### src/rtl/filter_fir_mc.sv
// Multi-channel FIR with one time-shared MAC. Result and dataReady appear TAPS+2 cycles after acceptance.
// Backpressure: ready is high only in IDLE. Samples offered while busy are ignored, and coefficient writes made while busy are dropped.
module filter_fir_mc #(
  parameter int DATA_W   = 16,
  parameter int COEF_W   = 16,
  parameter int TAPS     = 11,
  parameter int CHANNELS = 2,
  parameter int SHIFT    = 15,
  localparam int CH_W    = (CHANNELS > 1) ? $clog2(CHANNELS) : 1,
  localparam int A_W     = $clog2(TAPS)
) (
  input  logic                     clk,
  input  logic                     rst,
  input  logic signed [DATA_W-1:0] inSignalUnReg,
  input  logic [CH_W-1:0]          inChannel,
  input  logic                     newData,
  output logic                     ready,
  input  logic                     coefWe,
  input  logic [A_W-1:0]           coefAddr,
  input  logic signed [COEF_W-1:0] coefData,
  output logic                     coefDrop,
  output logic signed [DATA_W-1:0] outSignal,
  output logic [CH_W-1:0]          outChannel,
  output logic                     dataReady
);

  localparam int ACC_W = DATA_W + COEF_W + $clog2(TAPS);
  localparam int P_W   = DATA_W + COEF_W;
  localparam logic [A_W-1:0] LAST = A_W'(TAPS - 1);
  // The shift by SHIFT followed by a shift right by 1 yields 1<<(SHIFT-1), or 0 when SHIFT is 0.
  localparam logic signed [ACC_W:0] RND  = ((ACC_W+1)'(1) << SHIFT) >> 1;
  localparam logic signed [ACC_W:0] MAXV = {{(ACC_W+2-DATA_W){1'b0}}, {(DATA_W-1){1'b1}}};
  localparam logic signed [ACC_W:0] MINV = {{(ACC_W+2-DATA_W){1'b1}}, {(DATA_W-1){1'b0}}};

  typedef enum logic [1:0] {IDLE, WRITE, MAC, OUT} state_t;
  state_t state;

  logic signed [DATA_W-1:0] dline [CHANNELS][TAPS];
  logic [A_W-1:0]           ptr   [CHANNELS];
  logic signed [COEF_W-1:0] coef  [TAPS];

  logic [CH_W-1:0]          curCh;
  logic signed [DATA_W-1:0] sampleReg;
  logic [A_W-1:0]           tapIdx;
  logic [A_W-1:0]           rdIdx;
  logic signed [ACC_W-1:0]  acc;

  logic signed [P_W-1:0]    prod;
  logic signed [ACC_W:0]    accRnd;
  logic signed [ACC_W:0]    accShift;
  logic signed [DATA_W-1:0] satVal;

  assign prod = P_W'(coef[tapIdx]) * P_W'(dline[curCh][rdIdx]);

  // Round half-up one bit wider than the accumulator, then clamp to the output range.
  always_comb begin
    accRnd   = {acc[ACC_W-1], acc} + RND;
    accShift = accRnd >>> SHIFT;
    if (accShift > MAXV)
      satVal = {1'b0, {(DATA_W-1){1'b1}}};
    else if (accShift < MINV)
      satVal = {1'b1, {(DATA_W-1){1'b0}}};
    else
      satVal = accShift[DATA_W-1:0];
  end

  always_ff @(posedge clk or negedge rst) begin
    if (!rst) begin
      state      <= IDLE;
      ready      <= 1'b1;
      dataReady  <= 1'b0;
      coefDrop   <= 1'b0;
      outSignal  <= '0;
      outChannel <= '0;
      curCh      <= '0;
      sampleReg  <= '0;
      tapIdx     <= '0;
      rdIdx      <= '0;
      acc        <= '0;
      for (int c = 0; c < CHANNELS; c++) begin
        ptr[c] <= '0;
        for (int t = 0; t < TAPS; t++) dline[c][t] <= '0;
      end
      for (int t = 0; t < TAPS; t++) coef[t] <= '0;
    end else begin
      dataReady <= 1'b0;
      coefDrop  <= 1'b0;

      // A write that coincides with an accepted sample lands before that sample's MAC pass.
      if (coefWe) begin
        if (state == IDLE && 32'(coefAddr) < 32'(TAPS))
          coef[coefAddr] <= coefData;
        else
          coefDrop <= 1'b1;
      end

      case (state)
        IDLE: begin
          if (newData && 32'(inChannel) < 32'(CHANNELS)) begin
            curCh     <= inChannel;
            sampleReg <= inSignalUnReg;
            ready     <= 1'b0;
            state     <= WRITE;
          end
        end
        WRITE: begin
          dline[curCh][ptr[curCh]] <= sampleReg;
          acc    <= '0;
          tapIdx <= '0;
          rdIdx  <= ptr[curCh];
          state  <= MAC;
        end
        MAC: begin
          acc    <= acc + ACC_W'(prod);
          tapIdx <= tapIdx + 1'b1;
          rdIdx  <= (rdIdx == '0) ? LAST : rdIdx - 1'b1;
          if (tapIdx == LAST) state <= OUT;
        end
        OUT: begin
          outSignal  <= satVal;
          outChannel <= curCh;
          dataReady  <= 1'b1;
          ptr[curCh] <= (ptr[curCh] == LAST) ? '0 : ptr[curCh] + 1'b1;
          ready      <= 1'b1;
          state      <= IDLE;
        end
        default: state <= IDLE;
      endcase
    end
  end

endmodule

### config.mk
export PLATFORM = ihp-sg13g2
export DESIGN_NAME = filter_fir_mc
export DESIGN_NICKNAME = d
export VERILOG_FILES = /design/src/rtl/filter_fir_mc.sv
export SDC_FILE = /design/constraint.sdc
export NUM_CORES = 2
export LEC_CHECK = 0
export BUFFER_PORTS_ARGS = -buffer_cell sg13g2_buf_2
export CORE_MARGIN = 20
export CORE_UTILIZATION = 35
export CTS_BUF_LIST = sg13g2_buf_8 sg13g2_buf_16
export CTS_CLUSTER_SIZE = 6
export DETAILED_ROUTE_END_ITERATION = 12
export RECOVER_POWER = 100
export SLEW_MARGIN = 20
export SYNTH_ARGS = -nofsm -noshare
export SYNTH_HDL_FRONTEND = slang
export SYNTH_SLANG_ARGS = --single-unit
### constraint.sdc
create_clock -name clk -period 6.45 [get_ports clk]
set_input_delay 0.9675 -clock clk [delete_from_list [all_inputs] [get_ports clk]]
set_output_delay 0.9675 -clock clk [all_outputs]
set_load 0.01 [all_outputs]
==> impl_metrics.py <==
metrics = {
    "status": {
        "status": "finished with violations",
        "failing_checks": "max-fanout violations",
    },
    "critical_path": {
        "r2r_slack_ps": 350,
        "category_of_the_critical_setup_timing_path": "flop to flop",
        "worst_r2r_path_depth": 41,
        "cpPeakStageDelay_ps": 290,
        "startpoint_type": "flop",
        "critPathRequiredTime_ps": 6690,
        "worst-path-max-fanout": 8,
        "reg2reg_from": "curCh",
        "crit_path_frequent_cell": "sg13g2_o21ai_1",
        "timing.critical_path.arrival_ps": 6340,
        "timing.critical_path.to_type": "flop",
        "timing.critical_path.slowest_stage_cell": "sg13g2_o21ai_1",
        "critical_path.reg2reg.endpoint": "acc[35]",
    },
    "cts": {
        "clock_sinks": 619,
        "path_clk_slew_ps": 20,
        "tritoncts.num_buffers": 121,
        "clkLatencyLatePin_ps": 390,
        "ctsHtreeMaxLevel": 4,
        "cts_max_path_buffers": 3,
        "cts_tree": "done",
        "clock-root-buffer": "sg13g2_buf_16",
        "hold_buffers": 0,
    },
    "route": {
        "wl_metal3_mm": 83.7,
        "routed-wl-metal4_mm": 6.52,
        "routed_wirelength_mm": 179,
        "route.antenna.remaining_nets": 0,
        "route.layer.metal2.wl_mm": 88.8,
        "vias": 38500,
        "drt-initial-drc-count": 2288,
        "detail_route.vias_per_cell": 6.80,
        "drt_pass1_iterations": 5,
        "drc": 0,
        "routed_wire_length_per_instance_um": 31.7,
    },
    "layout": {
        "diodes": 0,
        "filler_cell_count": 14700,
        "finalInstanceArea_um2": 91300,
        "drive_above_1_share": 0.0681,
        "sequential_standard_cell_area_um2": 30300,
        "layout-area-overhead-vs-synth_pct": 7.88,
        "nets": 5690,
        "multiInputGateArea_um2": 47900,
    },
    "grt": {
        "grt_usage": 0.0795,
        "grt_pass1_wl_mm": 271,
        "grt_overflow_total": 0,
        "grt_max_degree": 17,
        "grt_pass1_vias": 38100,
        "antenna_found_initial": 0,
    },
    "yosys": {
        "synth.yosys.warnings": 1,
        "synth_fp_nets": 5376,
        "netlist_instances": 5335,
        "syn-mean-instance-area_um2": 15.9,
        "synthDistinctLibCells": 40,
        "synth-seq-cells": 619,
        "mappedNetlistArea_um2": 84700,
        "seq_area_frac_synth": 0.358,
    },
    "timing": {
        "slew-limit-headroom": 0.776,
        "worst_clock_skew_ps": 47.4,
        "fanout_violations": 1,
        "worst_pin_slew_ps": 563,
        "final_slew_violations": 0,
        "finalCritPeriodShare": 0.946,
        "setup_violations": 0,
        "fmaxAchievable_mhz": 164,
        "post-route-worst-setup-slack_ps": 349,
        "finalCriticalPeriod_ps": 6100,
        "finalHoldViolCount": 0,
    },
    "place": {
        "finalWeightedCongestion": 0.478,
        "post-place-ws_ps": -37.6,
        "post-dp-hpwl_mm": 140,
        "dpl-instance-area_um2": 84100,
        "io_buffer_count": 60,
    },
    "worst_hold_path": {
        "hold_end": "outSignal[12]",
        "hold_class": "flop to flop",
        "hp-start": "outSignal[12]",
        "hold_path_depth": 2,
    },
    "die": {
        "core_area_um2": 240000,
        "die_area_um2": 283000,
        "die_w_um": 532,
        "die_h_um": 532,
        "row_count": 129,
        "num_io_pins": 61,
        "initial_utilization": 0.353,
        "floorplan.tapcells": 0,
    },
    "run": {
        "cap_violations": 0,
    },
}
## cell usage after synthesis, drive strengths merged
cell type | count | area share
xor2 | 136 | 0.023
nand3b | 18 | 0.0027
nor2 | 420 | 0.036
a21oi | 350 | 0.038
and2 | 90 | 0.0096
nor2b | 62 | 0.0068
inv | 123 | 0.0081
xnor2 | 502 | 0.086
nor3 | 87 | 0.0097
buf | 619 | 0.070
and4 | 10 | 0.0017
a22oi | 97 | 0.012
a21o | 97 | 0.015
a221oi | 60 | 0.010
dfrbpq | 619 | 0.36
nand4 | 48 | 0.0062
o21ai | 377 | 0.040
nand3 | 118 | 0.013
or4 | 6 | 0.0010
mux2 | 695 | 0.15
or2 | 46 | 0.0049
mux4 | 73 | 0.033
nand2 | 521 | 0.045
and3 | 35 | 0.0053
nand2b | 83 | 0.0089
nor4 | 22 | 0.0032
or3 | 21 | 0.0032
## routing by layer
layer / share of wire / track usage / vias to the layer above
Metal5: 0.00029 / 0 / -
Metal4: 0.036 / 0.00150 / 13
Metal3: 0.47 / 0.136 / 996
Metal2: 0.50 / 0.184 / 18200
Metal1: - / - / 19300
## flip-flops by register name, indices dropped and copies added (netlist names)
register    count
dline         352
coef          176
acc            36
outSignal      16
sampleReg      16
ptr             8
rdIdx           4
tapIdx          4
state           2
coefDrop        1
curCh           1
dataReady       1
outChannel      1
ready           1
## worst max-delay path, delay by kind of cell (launching register included)
kind            cells  cell delay [ps]
buf+inv             7              980
xor+xnor            5              860
simple gates        6              800
flops               1              180
mux                 1              150
compound gates     22             3010
## area by class of cell
type                    instances  area share
repair buffers                810      0.0715
flip-flops and latches        619       0.332
multi-input cells            3974       0.525
inverters                     123     0.00751
clock buffers                 129      0.0641
clock inverters                 2    0.000179
## timing repair
action	in CTS	in global routing
pin swaps	9	86
resized for setup	3	94
hold endpoints to repair	0	0
setup buffers	8	121
setup endpoints to repair	1	6
## through the flow
step	TNS, ps	util	std cells	hold slack (ps)
final	0	0.381	5657	277
after global routing	-56.2	0.381	5657	290
after CTS	0	0.376	5536	282
after detailed placement	-37.6	0.351	5397	275
after global placement	0	0.351	5397	272
after floorplan	0	-	5335	260
## cells in the final DEF, fill, tap and decap left out, types with 97 or more instances in the layout
| cell | count |
|---|---|
| sg13g2_xor2_1 | 136 |
| sg13g2_buf_1 | 637 |
| sg13g2_a21oi_1 | 330 |
| sg13g2_buf_16 | 129 |
| sg13g2_nand2_1 | 503 |
| sg13g2_o21ai_1 | 377 |
| sg13g2_inv_1 | 119 |
| sg13g2_buf_2 | 135 |
| sg13g2_nor2_1 | 408 |
| sg13g2_a22oi_1 | 97 |
| sg13g2_xnor2_1 | 502 |
| sg13g2_dfrbpq_1 | 616 |
| sg13g2_mux2_1 | 695 |
| sg13g2_nand3_1 | 118 |
## logic make-up (layout without fill, tap and decap cells)
kind of cell              after synthesis  count (layout)  synth area share
muxes                                 768             768             0.182
DFF                                   619             619             0.358
xor gates and xnor gates              638             638             0.109
AOI/OAI and AO/OA                     981             981             0.116
buffers and inverters                 742            1064            0.0780
and+or+nand+nor                      1587            1587             0.157
## how the worst max path moves through the flow
| stage | depth (start not counted) | slack (ps) | to | start |
|---|---|---|---|---|
| 6_report | 41 | 350 | acc[35] | curCh |
| 4_1_cts | 41 | 20 | acc[35] | rdIdx[0] |
| 3_5_place_dp | 40 | -40 | acc[35] | rdIdx[1] |
| 2_1_floorplan | 45 | 1250 | acc[35] | rdIdx[0] |
| 3_3_place_gp | 37 | 70 | acc[35] | rdIdx[0] |
| 5_1_grt | 41 | -60 | acc[35] | rdIdx[0] |
Power is not shown: default switching activity piles up to over one toggle a cycle in this logic, so the estimate is an artifact.
